`src/rtl/alu_pkg.sv`:
```
// Shared ALU definitions: slice width, sequencer state encoding and an
// elaboration-time log2 helper used for ID and word-index widths.
package alu_pkg;

    localparam int unsigned WORD_W = 16;

    typedef enum logic [1:0] {
        ST_IDLE = 2'd0,
        ST_BUSY = 2'd1,
        ST_DONE = 2'd2
    } state_e;

    // Smallest r with 2**r >= n.
    function automatic int unsigned clog2(input int unsigned n);
        int unsigned r;
        r = 0;
        for (int unsigned i = 0; i < 32; i++) begin
            if ((64'd1 << i) < 64'(n)) r = i + 1;
        end
        return r;
    endfunction

endpackage

```
`src/rtl/add16_ci.sv`:
```
// 16-bit carry-lookahead adder slice: four 4-bit lookahead groups feeding
// a group-level lookahead unit.
module add16_ci
    import alu_pkg::*;
(
    input  logic [WORD_W-1:0] i_a,
    input  logic [WORD_W-1:0] i_b,
    input  logic              i_ci,
    output logic [WORD_W-1:0] o_sum,
    output logic              o_co
);

    localparam int unsigned NGRP = 4;

    logic [WORD_W-1:0] w_g;
    logic [WORD_W-1:0] w_p;
    logic [WORD_W-1:0] w_c;
    logic [NGRP-1:0]   w_gg;
    logic [NGRP-1:0]   w_gp;
    logic [NGRP:0]     w_gc;

    assign w_g = i_a & i_b;
    assign w_p = i_a ^ i_b;

    // Group generate/propagate.
    always_comb begin
        w_gg = '0;
        w_gp = '0;
        for (int k = 0; k < NGRP; k++) begin
            w_gg[k] = w_g[4*k+3]
                    | (w_p[4*k+3] & w_g[4*k+2])
                    | (w_p[4*k+3] & w_p[4*k+2] & w_g[4*k+1])
                    | (w_p[4*k+3] & w_p[4*k+2] & w_p[4*k+1] & w_g[4*k]);
            w_gp[k] = &w_p[4*k +: 4];
        end
    end

    // Group-level lookahead: every group carry-in straight from i_ci.
    always_comb begin
        w_gc    = '0;
        w_gc[0] = i_ci;
        w_gc[1] = w_gg[0] | (w_gp[0] & i_ci);
        w_gc[2] = w_gg[1] | (w_gp[1] & w_gg[0]) | (w_gp[1] & w_gp[0] & i_ci);
        w_gc[3] = w_gg[2] | (w_gp[2] & w_gg[1]) | (w_gp[2] & w_gp[1] & w_gg[0])
                | (w_gp[2] & w_gp[1] & w_gp[0] & i_ci);
        w_gc[4] = w_gg[3] | (w_gp[3] & w_gg[2]) | (w_gp[3] & w_gp[2] & w_gg[1])
                | (w_gp[3] & w_gp[2] & w_gp[1] & w_gg[0])
                | (w_gp[3] & w_gp[2] & w_gp[1] & w_gp[0] & i_ci);
    end

    // Bit carries inside each group.
    always_comb begin
        w_c = '0;
        for (int k = 0; k < NGRP; k++) begin
            w_c[4*k]   = w_gc[k];
            w_c[4*k+1] = w_g[4*k] | (w_p[4*k] & w_gc[k]);
            w_c[4*k+2] = w_g[4*k+1] | (w_p[4*k+1] & w_g[4*k])
                       | (w_p[4*k+1] & w_p[4*k] & w_gc[k]);
            w_c[4*k+3] = w_g[4*k+2] | (w_p[4*k+2] & w_g[4*k+1])
                       | (w_p[4*k+2] & w_p[4*k+1] & w_g[4*k])
                       | (w_p[4*k+2] & w_p[4*k+1] & w_p[4*k] & w_gc[k]);
        end
    end

    assign o_sum = w_p ^ w_c;
    assign o_co  = w_gc[NGRP];

endmodule

```
`src/rtl/add_arbiter_seq.sv`:
```
// Round-robin arbiter sharing one 16-bit CLA slice across NREQ requesters;
// each multi-word add/sub is sequenced LSW first with the carry chained.
module add_arbiter_seq
    import alu_pkg::*;
#(
    parameter int unsigned NREQ  = 4,
    parameter int unsigned WORDS = 4
) (
    input  logic                          clk,
    input  logic                          rst,
    input  logic [NREQ-1:0]               req_valid,
    output logic [NREQ-1:0]               req_ready,
    input  logic [NREQ*WORD_W*WORDS-1:0]  req_a,
    input  logic [NREQ*WORD_W*WORDS-1:0]  req_b,
    input  logic [NREQ-1:0]               req_sub,
    output logic                          rsp_valid,
    input  logic                          rsp_ready,
    output logic [clog2(NREQ)-1:0]        rsp_id,
    output logic [WORD_W*WORDS-1:0]       rsp_sum,
    output logic                          rsp_carry
);

    localparam int unsigned ID_W   = clog2(NREQ);
    localparam int unsigned OP_W   = WORD_W * WORDS;
    localparam int unsigned WIDX_W = (WORDS > 1) ? clog2(WORDS) : 1;

    state_e            r_state;
    state_e            w_state_nxt;
    logic [ID_W-1:0]   r_rr_ptr;
    logic [ID_W-1:0]   r_id;
    logic [ID_W-1:0]   w_grant;
    logic              w_accept;
    logic [WIDX_W-1:0] r_word_idx;
    logic              w_last_word;
    logic              r_carry;
    logic              r_rsp_valid;
    logic [OP_W-1:0]   r_a;
    logic [OP_W-1:0]   r_b;
    logic [OP_W-1:0]   r_result;
    logic [OP_W-1:0]   w_sel_a;
    logic [OP_W-1:0]   w_sel_b;
    logic [WORD_W-1:0] w_a_word;
    logic [WORD_W-1:0] w_b_word;
    logic [WORD_W-1:0] w_sum_word;
    logic              w_cout;

    assign w_last_word = (r_word_idx == WIDX_W'(WORDS - 1));

    // Next state, round-robin grant and the combinational accept strobe.
    always_comb begin
        logic        found;
        int unsigned idx;
        w_state_nxt = r_state;
        w_accept    = 1'b0;
        w_grant     = '0;
        req_ready   = '0;
        found       = 1'b0;
        idx         = 0;
        case (r_state)
            ST_IDLE: begin
                if (!rst) begin
                    for (int unsigned k = 0; k < NREQ; k++) begin
                        idx = 32'(r_rr_ptr) + k;
                        if (idx >= NREQ) idx = idx - NREQ;
                        if (!found && req_valid[ID_W'(idx)]) begin
                            found   = 1'b1;
                            w_grant = ID_W'(idx);
                        end
                    end
                    if (found) begin
                        req_ready[w_grant] = 1'b1;
                        w_accept           = 1'b1;
                        w_state_nxt        = ST_BUSY;
                    end
                end
            end
            ST_BUSY: if (w_last_word) w_state_nxt = ST_DONE;
            ST_DONE: if (rsp_ready)   w_state_nxt = ST_IDLE;
            default: w_state_nxt = ST_IDLE;
        endcase
    end

    // Operand select for the granted requester.
    always_comb begin
        w_sel_a = '0;
        w_sel_b = '0;
        for (int unsigned i = 0; i < NREQ; i++) begin
            if (ID_W'(i) == w_grant) begin
                w_sel_a = req_a[i*OP_W +: OP_W];
                w_sel_b = req_b[i*OP_W +: OP_W];
            end
        end
    end

    // Word multiplexer feeding the shared slice.
    always_comb begin
        w_a_word = '0;
        w_b_word = '0;
        for (int unsigned j = 0; j < WORDS; j++) begin
            if (WIDX_W'(j) == r_word_idx) begin
                w_a_word = r_a[j*WORD_W +: WORD_W];
                w_b_word = r_b[j*WORD_W +: WORD_W];
            end
        end
    end

    add16_ci u_slice (
        .i_a   (w_a_word),
        .i_b   (w_b_word),
        .i_ci  (r_carry),
        .o_sum (w_sum_word),
        .o_co  (w_cout)
    );

    always_ff @(posedge clk) begin
        if (rst) begin
            r_state     <= ST_IDLE;
            r_rr_ptr    <= '0;
            r_id        <= '0;
            r_word_idx  <= '0;
            r_carry     <= 1'b0;
            r_rsp_valid <= 1'b0;
            r_a         <= '0;
            r_b         <= '0;
            r_result    <= '0;
        end else begin
            r_state <= w_state_nxt;
            case (r_state)
                ST_IDLE: begin
                    if (w_accept) begin
                        r_a        <= w_sel_a;
                        r_b        <= req_sub[w_grant] ? ~w_sel_b : w_sel_b;
                        r_carry    <= req_sub[w_grant];
                        r_id       <= w_grant;
                        r_word_idx <= '0;
                        r_rr_ptr   <= (w_grant == ID_W'(NREQ - 1)) ? '0
                                                                   : w_grant + ID_W'(1);
                    end
                end
                ST_BUSY: begin
                    for (int unsigned j = 0; j < WORDS; j++) begin
                        if (WIDX_W'(j) == r_word_idx)
                            r_result[j*WORD_W +: WORD_W] <= w_sum_word;
                    end
                    r_carry    <= w_cout;
                    r_word_idx <= r_word_idx + WIDX_W'(1);
                    if (w_last_word) r_rsp_valid <= 1'b1;
                end
                ST_DONE: if (rsp_ready) r_rsp_valid <= 1'b0;
                default: r_rsp_valid <= 1'b0;
            endcase
        end
    end

    assign rsp_valid = r_rsp_valid;
    assign rsp_id    = r_id;
    assign rsp_sum   = r_result;
    assign rsp_carry = r_carry;

endmodule
```
`config.mk`:
```
export PLATFORM = ihp-sg13g2
export DESIGN_NAME = add_arbiter_seq
export DESIGN_NICKNAME = d
export VERILOG_FILES = /design/src/rtl/alu_pkg.sv /design/src/rtl/add16_ci.sv /design/src/rtl/add_arbiter_seq.sv
export SDC_FILE = /design/constraint.sdc
export NUM_CORES = 1
export LEC_CHECK = 0
export BUFFER_PORTS_ARGS = -buffer_cell sg13g2_buf_2
export CAP_MARGIN = 20
export CORE_ASPECT_RATIO = 2
export CORE_MARGIN = 30
export CORE_UTILIZATION = 50
export DETAILED_ROUTE_END_ITERATION = 16
export PLACE_DENSITY = 0.87
export RECOVER_POWER = 50
export SKIP_CTS_REPAIR_TIMING = 1
export SYNTH_ARGS = -nofsm -noshare
export SYNTH_HDL_FRONTEND = slang
export SYNTH_SLANG_ARGS = --single-unit
```
`constraint.sdc`:
```
create_clock -name clk -period 2.9 [get_ports clk]
set_input_delay 0.29 -clock clk [delete_from_list [all_inputs] [get_ports clk]]
set_output_delay 0.29 -clock clk [all_outputs]
set_load 0.01 [all_outputs]
```
==> flow_metrics.tcl, run 1 <==
set metrics [dict create \
    mostFrequentLayoutCell "buf_2" \
    synth_seq_cells 202 \
    clock_latency_ps 250 \
    min_period_over_period_pct 90.7 \
    post-place-ws_ps 320 \
    floorplan.core_area_sq_um 48100 \
    htree_levels 2 \
    grt_pass1_vias 15010 \
    pwr_density_cell_nw_per_um2 265 \
    worst_path_most_repeated_cell "nor2_1" \
    drv_fanout 0 \
    fillerInstances 2325 \
    hold_class "in -> reg" \
    dp_cells 2434 \
    fin_cells 2468 \
    post_layout_utilization_of_the_core_pct 67.7 \
    layout-drive-gt1-share_pct 23.3 \
    rows 82 \
    gp_congestion 0.676 \
    post-route-worst-setup-slack_ps 268 \
    maxSlewHeadroom_pct 74.1 \
    area.growth.synth_to_final_pct 34.7 \
    status "completed" \
    cell_at_the_slowest_stage_of_the_critical_path "dfrbpq_1" \
    timing.critical_path.arrival_ps 2750 \
    post_drt_wl_per_cell_microns 35.1 \
    antenna_left 0 \
    die_h_microns 371 \
    timing.critical_path.from_type "register" \
    wl_mm 86.7 \
    detailedRoute.firstPassIterationCount 7 \
    p_leak_nw 1190 \
    crit_buf_inv 1 \
    yosys_warning_count 1 \
    pin_count 595 \
    die-area_sq_um 79900 \
    clock-skew-final_ps 10.3 \
    viasPerCell 6.23 \
    final_net_count 2990 \
    cpPeakStageDelay_ps 340 \
    grt_setup_unrepaired "no" \
    grt_start_max_net_pins 9 \
    report.final.slew_viol_count 0 \
    clkSinkCount 202 \
    clock.fmax_ghz 0.380 \
    seq_power_share_pct 49.1 \
    grtUsageTotal_pct 13.9 \
    critical-path-top-delay-family "compound AO/OA/AOI/OAI gates" \
    cts_buffers 31 \
    synthCells 1613 \
    syn_avg_cell_area_sq_um 15.0 \
    critical_path.cell_chain "buf_4, mux4_1, nor2_1, nor2_1, a221oi_1, nor2_1, a221oi_1, a21o_2, a22oi_1, nor3_2, a21o_1, nand4_1, a21oi_1" \
    share_comb_of_total_power_pct 21.4 \
    timing.final.setup_violations 0 \
    cts.reportedPaths.clkPinSlew_ps 30 \
    ir_worst_vdd_mv 11.7 \
    route.detailed.drc 0 \
    die_w_microns 215 \
    clk_root_buffer_cell "buf_16" \
    netlist_area_sq_um 24200 \
    clkPwrFrac_pct 29.4 \
    layout_common_cells "buf_2, nand2_1, buf_1" \
    power_switching_mw 2.06 \
    total_power_mw 8.64 \
    drt_first_iter_violations 1196 \
    via_count 15387 \
    max-clock-path-buffers 3 \
    antenna_found_initial 0 \
    worst_pin_slew_ps 650 \
    floorplan.tapcells 0 \
    timing.setup.critical_path_class "reg -> reg" \
    setup.worst_path.end_class "register" \
    timing.final.crit_period_ps 2630 \
    timing.critical_path.required_ps 3010 \
    tritoncts_clock_tree "done" \
    hpwlAfterDp_mm 75.5 \
    global_route_wire_length_before_repair_mm 121 \
    internal_power_mw 6.57 \
    start_util_pct 50.3 \
    setup-tns-final_ps 0 \
    maxCapViolCount 0 \
    path_max_fanout 8 \
    globalRoute.totalOverflow 0 \
    synth.distinct_cells 34 \
    antenna_cells 0 \
    power.share.switching_pct 23.9 \
    synth.yosys.seq_area_share_pct 41.0 \
    hold_viol_final 0 \
    number_of_buffer_cells_added_on_primary_ports 594 \
]
==> synth_stat cells (all sizes together) <==
library cell	count	area share, %
nand3b	1	0.053
xor2	54	3.2
a21oi	262	10
nor3	12	0.48
nor2b	17	0.64
a221oi	101	6.1
a21o	9	0.48
o21ai	183	6.9
xnor2	41	2.5
tiehi	1	0.030
and2	33	1.2
buf	184	6.0
nand3	5	0.19
nor2	42	1.3
a22oi	64	2.9
nand2b	29	1.1
mux2	15	1.1
and3	2	0.11
nand2	291	8.7
dfrbpq	202	41
inv	18	0.41
mux4	32	5.0
or2	11	0.41
nand4	3	0.14
nor4	1	0.045
==> final timing paths <==
check                                   start           to  slack, ps  cells past startpoint
worst max-delay path            r_word_idx[0]  rsp_sum[63]        270                     13
worst min-delay path                rsp_ready    rsp_valid        280                      3
worst max register to register  r_word_idx[0]  rsp_sum[63]        270                     13
worst min register to register      rsp_id[1]    rsp_id[1]        300                      2
==> metal layers <==
metal / vias up / GRT usage [%] / wire (microns)
Metal1: 7459 / - / -
Metal2: 7092 / 32.7 / 39600
Metal3: 828 / 21.8 / 38900
Metal4: 8 / 2.57 / 8220
Metal5: - / 0 / 22
==> final cells by class <==
cell class	count	area, sq um	share of cell area (%)
repair buffers	804	6840	21.0
multi-input cells	1208	12700	39.0
inverters	18	99.8	0.307
tie cells	202	1470	4.51
flip-flops and latches	202	9900	30.4
clock buffers	34	1540	4.74
==> flip-flops by register name (all words and copies together), names as in the netlist <==
signal,cells
r_state,2
r_word_idx,2
rsp_carry,1
r_rr_ptr,2
rsp_sum,64
rsp_valid,1
r_a,64
r_b,64
rsp_id,2
==> worst reg2reg max path, delay by kind of cell (launching register included) <==
family | cells | stage delay [ps]
compound gates | 6 | 900
simple gates | 5 | 720
flops | 1 | 340
mux | 1 | 290
buf+inv | 1 | 240
==> power by group through the flow <==
stage / logic [mW] / clock network (mW) / registers (mW)
2_1_floorplan: 1.15 / 0 / 4.19
3_3_place_gp: 1.78 / 0 / 4.26
3_5_place_dp: 1.83 / 0 / 4.27
4_1_cts: 1.85 / 2.55 / 4.24
5_1_grt: 2.02 / 2.64 / 4.26
6_report: 1.85 / 2.54 / 4.24
==> metrics by stage <==
step | instance area [sq um] | hold slack, ps
2_1_floorplan | 25600 | 262
3_3_place_gp | 31100 | 285
4_1_cts | 32700 | 248
6_report | 32500 | 275
5_1_grt | 32500 | 246
3_5_place_dp | 31100 | 291
==> kinds of logic (layout without fill, tap and decap cells) <==
kind of cell              after synthesis  count (layout)  synth area share, %
buffers and inverters                 202             856                 6.42
AOI/OAI and AO/OA                     619             619                 26.3
DFF                                   202             202                 41.0
and+or+nand+nor                       447             447                 14.4
other                                   1             202               0.0301
xor gates and xnor gates               95              95                 5.71
muxes                                  47              47                 6.18
Power figures use the tool's default switching activity.
==> run 2, diff against run 1 <==
- CORE_UTILIZATION: 50 -> 40
- PLACE_DENSITY: 0.87 -> 0.69
==> flow_metrics.tcl, run 2 (synthesis gave the netlist of run 1 again) <==
set metrics [dict create \
    metal3_wirelength_mm 41.1 \
    detailed_place.area_sq_um 31100 \
    area.growth.synth_to_final_pct 34.7 \
    detail_route.wirelength.metal2_mm 44.4 \
    total_power_mw 8.65 \
    tritoncts_clock_tree "done" \
    timing.setup.critical_path_class "reg -> reg" \
    clock-skew-final_ps 5.54 \
    seq_power_share_pct 49.1 \
    setup.worst_path.end_class "register" \
    detailedRoute.firstPassIterationCount 5 \
    hpwlAfterDp_mm 79.4 \
    timing.critical_path.required_ps 3020 \
    final_net_count 2994 \
    die-area_sq_um 95300 \
    maxCapViolCount 0 \
    worst_pin_slew_ps 625 \
    share_comb_of_total_power_pct 21.4 \
    path_max_fanout 8 \
    grt_start_max_net_pins 9 \
    status "completed" \
    timing.final.setup_violations 0 \
    timing.critical_path.from_type "register" \
    wl_mm 90.0 \
    antenna_cells 0 \
    number_of_buffer_cells_added_on_primary_ports 594 \
    clk_root_buffer_cell "buf_16" \
    maxSlewHeadroom_pct 75.1 \
    max-clock-path-buffers 3 \
    post_drt_wl_per_cell_microns 36.4 \
    hold_viol_final 0 \
    timing.critical_path.arrival_ps 2800 \
    mostFrequentLayoutCell "buf_2" \
    antenna_left 0 \
    global_route_wire_length_before_repair_mm 125 \
    report.final.slew_viol_count 0 \
    metal4_routed_length_mm 4.41 \
    clkPwrFrac_pct 29.5 \
    grtUsageTotal_pct 12.1 \
    pin_count 595 \
    cts_buffers 31 \
    start_util_pct 40.5 \
    grt_setup_unrepaired "no" \
    internal_power_mw 6.57 \
    timing.final.crit_period_ps 2680 \
    die_h_microns 408 \
    dp_cells 2438 \
    grt_pass1_vias 15021 \
    finalInstanceArea_sq_um 32500 \
    die_w_microns 234 \
    drt_first_iter_violations 1208 \
    p_leak_nw 1860 \
    via_count 15284 \
    cts.reportedPaths.clkPinSlew_ps 30 \
    power.share.switching_pct 24.1 \
    hold_ws_ps 277 \
    clock.fmax_ghz 0.373 \
    htree_levels 2 \
    rows 91 \
    route.detailed.drc 0 \
    power_switching_mw 2.08 \
    antenna_found_initial 0 \
    ir_worst_vdd_mv 6.87 \
    globalRoute.totalOverflow 0 \
    reg2reg_slack_ps 220 \
    layout_common_cells "buf_2, nand2_1, buf_1" \
    clock_latency_ps 250 \
    gp_congestion 0.671 \
    floorplan.tapcells 0 \
    fin_cells 2472 \
    layout-drive-gt1-share_pct 23.1 \
    viasPerCell 6.18 \
    hold_class "in -> reg" \
    setup-tns-final_ps 0 \
    pwr_density_cell_nw_per_um2 266 \
    floorplan.core_area_sq_um 59600 \
    min_period_over_period_pct 92.3 \
    drv_fanout 0 \
    clkSinkCount 202 \
]
[run 2: power by group through the flow]
| stage | Clock [mW] | Combinational (mW) | Sequential [mW] |
|---|---|---|---|
| 3_5_place_dp | 0 | 1.85 | 4.27 |
| 5_1_grt | 2.66 | 2.04 | 4.26 |
| 4_1_cts | 2.56 | 1.86 | 4.25 |
| 3_3_place_gp | 0 | 1.81 | 4.27 |
| 2_1_floorplan | 0 | 1.15 | 4.19 |
| 6_report | 2.55 | 1.85 | 4.25 |
[run 2: metal layers]
| metal | share of wire (%) | track usage, % | vias up |
|---|---|---|---|
| Metal5 | 0.16 | 0 | - |
| Metal4 | 4.9 | 0.585 | 12 |
| Metal3 | 46 | 19.2 | 557 |
| Metal2 | 49 | 29.7 | 7241 |
| Metal1 | - | - | 7474 |
[run 2: final timing paths]
check / startpoint / to / depth (start not counted)
setup reg to reg: r_word_idx[0] / rsp_sum[63] / 13
hold / removal: rsp_ready / rsp_valid / 3
setup / recovery: r_word_idx[0] / rsp_sum[63] / 13
hold reg to reg: r_a[59] / r_a[59] / 2
[run 2: cell type report]
| class | count | area [sq um] |
|---|---|---|
| fill | 3476 | 27100 |
| sequential | 202 | 9900 |
| inverter | 18 | 99.8 |
| clock buffer | 34 | 1540 |
| multi-input combinational | 1208 | 12700 |
| tie | 202 | 1470 |
| timing repair buffer | 808 | 6830 |
[run 2: worst max-delay path, stage by stage, from the launching register on]
cell and delay (ps):
dfrbpq_1 380, buf_2 270, mux4_1 380, nor3_1 150
o21ai_1 80, a21oi_1 150, nor2_1 70, a221oi_1 200
a21o_2 130, a22oi_1 90, nor3_2 200, a21o_1 130
nand4_1 200, a21oi_1 120
[run 2: metrics by stage]
| step | worst slack, ps | util, % |
|---|---|---|
| 3_5_place_dp | 277 | 52.2 |
| 4_1_cts | 260 | 54.8 |
| 6_report | 222 | 54.6 |
| 5_1_grt | 53.3 | 54.6 |
| 3_3_place_gp | 372 | 52.2 |
| 2_1_floorplan | 895 | - |
==> run 3, diff against run 2 <==
- ABC_AREA: default -> 1
- PLACE_DENSITY: 0.69 -> 0.7
==> flow_metrics.tcl, run 3 <==
set metrics [dict create \
    ir_worst_vdd_mv 5.94 \
    hold_class "in -> reg" \
    grt_use_metal2_pct 28.1 \
    finalInstanceArea_sq_um 31300 \
    worst_path_most_repeated_cell "nand2_2" \
    pin_count 595 \
    total_power_mw 11.3 \
    timing.setup.critical_path_class "reg -> reg" \
    gp_congestion 0.646 \
    wl_mm 82.1 \
    globalRoutemetal4Util_pct 0.789 \
    min_period_over_period_pct 90.9 \
    clk_root_buffer_cell "buf_16" \
    setup-tns-final_ps 0 \
    floorplan.core_area_sq_um 55600 \
    clock.fmax_ghz 0.379 \
    synthCells 1526 \
    detailedRoute.firstPassIterationCount 5 \
    timing.final.crit_period_ps 2640 \
    post_drt_wl_per_cell_microns 33.6 \
    clkSinkCount 202 \
    area.growth.synth_to_final_pct 39.5 \
    number_of_buffer_cells_added_on_primary_ports 594 \
    p_leak_nw 1690 \
    timing.final.setup_violations 0 \
    netlist_area_sq_um 22400 \
    cts_buffers 31 \
    detail_route.wirelength.metal2_mm 39.9 \
    path_max_fanout 8 \
    synth_area_leaders "dfrbpq_1, a22oi_1, o21ai_1" \
    layout_common_cells "buf_2, buf_1, a22oi_1" \
    synth.top_cell.area_share_pct 44.1 \
    antenna_cells 0 \
    grt_start_max_net_pins 9 \
    die_w_microns 227 \
    htree_levels 2 \
    hpwlAfterDp_mm 71.8 \
    cpPeakStageDelay_ps 220 \
    clock_latency_ps 250 \
    grt_pass1_vias 14675 \
    final-seq-area_sq_um 9900 \
    mostFrequentLayoutCell "buf_2" \
    clock-skew-final_ps 8.15 \
    synth_flop_cell "dfrbpq_1" \
    drt_first_iter_violations 1017 \
    final_net_count 2964 \
    crit_cells 25 \
    cts.reportedPaths.clkPinSlew_ps 30 \
    synth.yosys.seq_area_share_pct 44.1 \
    grt_setup_unrepaired "no" \
    die-area_sq_um 89900 \
    layout-drive-gt1-share_pct 25.0 \
    metal4_routed_length_mm 4.60 \
    start_util_pct 40.4 \
    fillerInstances 3225 \
    cell_at_the_slowest_stage_of_the_critical_path "dfrbpq_1" \
    worst_pin_slew_ps 451 \
    busiest_layer "Metal2" \
    antenna_found_initial 0 \
    hold_viol_final 0 \
    floorplan.tapcells 0 \
    max-clock-path-buffers 3 \
    maxCapViolCount 0 \
    pwr_density_cell_nw_per_um2 360 \
    metal3_wirelength_mm 37.5 \
    report.final.slew_viol_count 0 \
    synth_seq_cells 202 \
    drv_fanout 0 \
    antenna_left 0 \
    die_h_microns 395 \
    viasPerCell 6.01 \
    crit_buf_inv 3 \
    synth.distinct_cells 29 \
    tritoncts_clock_tree "done" \
    rr_worst_depth 25 \
    route.detailed.drc 0 \
    grtUsageTotal_pct 11.6 \
    global_route_wire_length_before_repair_mm 114 \
    detailed_place.area_sq_um 29900 \
    yosysMostFrequentCell "a22oi_1" \
    status "completed" \
    via_count 14683 \
    timing.critical_path.arrival_ps 2760 \
    yosysTopAreaCell "dfrbpq_1" \
    ys_top_cells_by_count "a22oi_1, o21ai_1, a21oi_1" \
    rows 88 \
    min_delay_path_depth 2 \
    yosys_warning_count 1 \
    timing.critical_path.required_ps 3020 \
    timing.critical_path.from_type "register" \
    multi_input_gate_area_in_the_final_layout_sq_um 11000 \
    maxSlewHeadroom_pct 82.0 \
    critical-path-top-delay-family "simple AND/OR/NAND/NOR gates" \
    syn_avg_cell_area_sq_um 14.7 \
    setup.worst_path.end_class "register" \
    grtUsagemetal3_pct 18.5 \
    globalRoute.totalOverflow 0 \
]
[run 3: layout make-up]
cell class / count / area share, %
sequential: 202 / 31.6
clock buffer: 34 / 4.92
timing repair buffer: 826 / 22.7
multi-input combinational: 1129 / 35.2
tie: 202 / 4.68
inverter: 49 / 0.875
[run 3: path summary, 6_finish.rpt]
| kind | endpoint | slack [ps] | from |
|---|---|---|---|
| hold reg to reg | rsp_id[0] | 300 | rsp_id[0] |
| setup reg to reg | rsp_sum[15] | 260 | r_word_idx[1] |
| hold / removal | rsp_id[0] | 220 | rst |
| setup / recovery | rsp_sum[15] | 260 | r_word_idx[1] |
[run 3: cell families after synthesis]
family / after synthesis / share of synthesized area, %
simple gates: 319 / 11.6
xor+xnor: 86 / 5.56
other cells: 1 / 0.0324
flops: 202 / 44.1
buf+inv: 194 / 6.70
compound gates: 724 / 32.0
[run 3: stage by stage]
stage | hold WS [ps] | util (%) | setup WS (ps) | instances
6_report | 220 | 56.4 | 265 | 2442
5_1_grt | 197 | 56.4 | 28.6 | 2442
4_1_cts | 194 | 56.7 | 320 | 2442
3_5_place_dp | 299 | 53.9 | 332 | 2408
3_3_place_gp | 299 | 53.9 | 407 | 2407
2_1_floorplan | 284 | - | 869 | 1727
[run 3: power by group]
group	total, mW	switching, mW	internal [mW]
clock network	2.55	0.845	1.70
logic	4.09	2.48	1.61
registers	4.64	0.253	4.39
total	11.3	3.58	7.70
[run 3: layer usage]
metal	vias up	share of wire, %
Metal1	7332	-
Metal5	-	0.0085
Metal4	6	5.6
Metal3	514	46
Metal2	6831	49
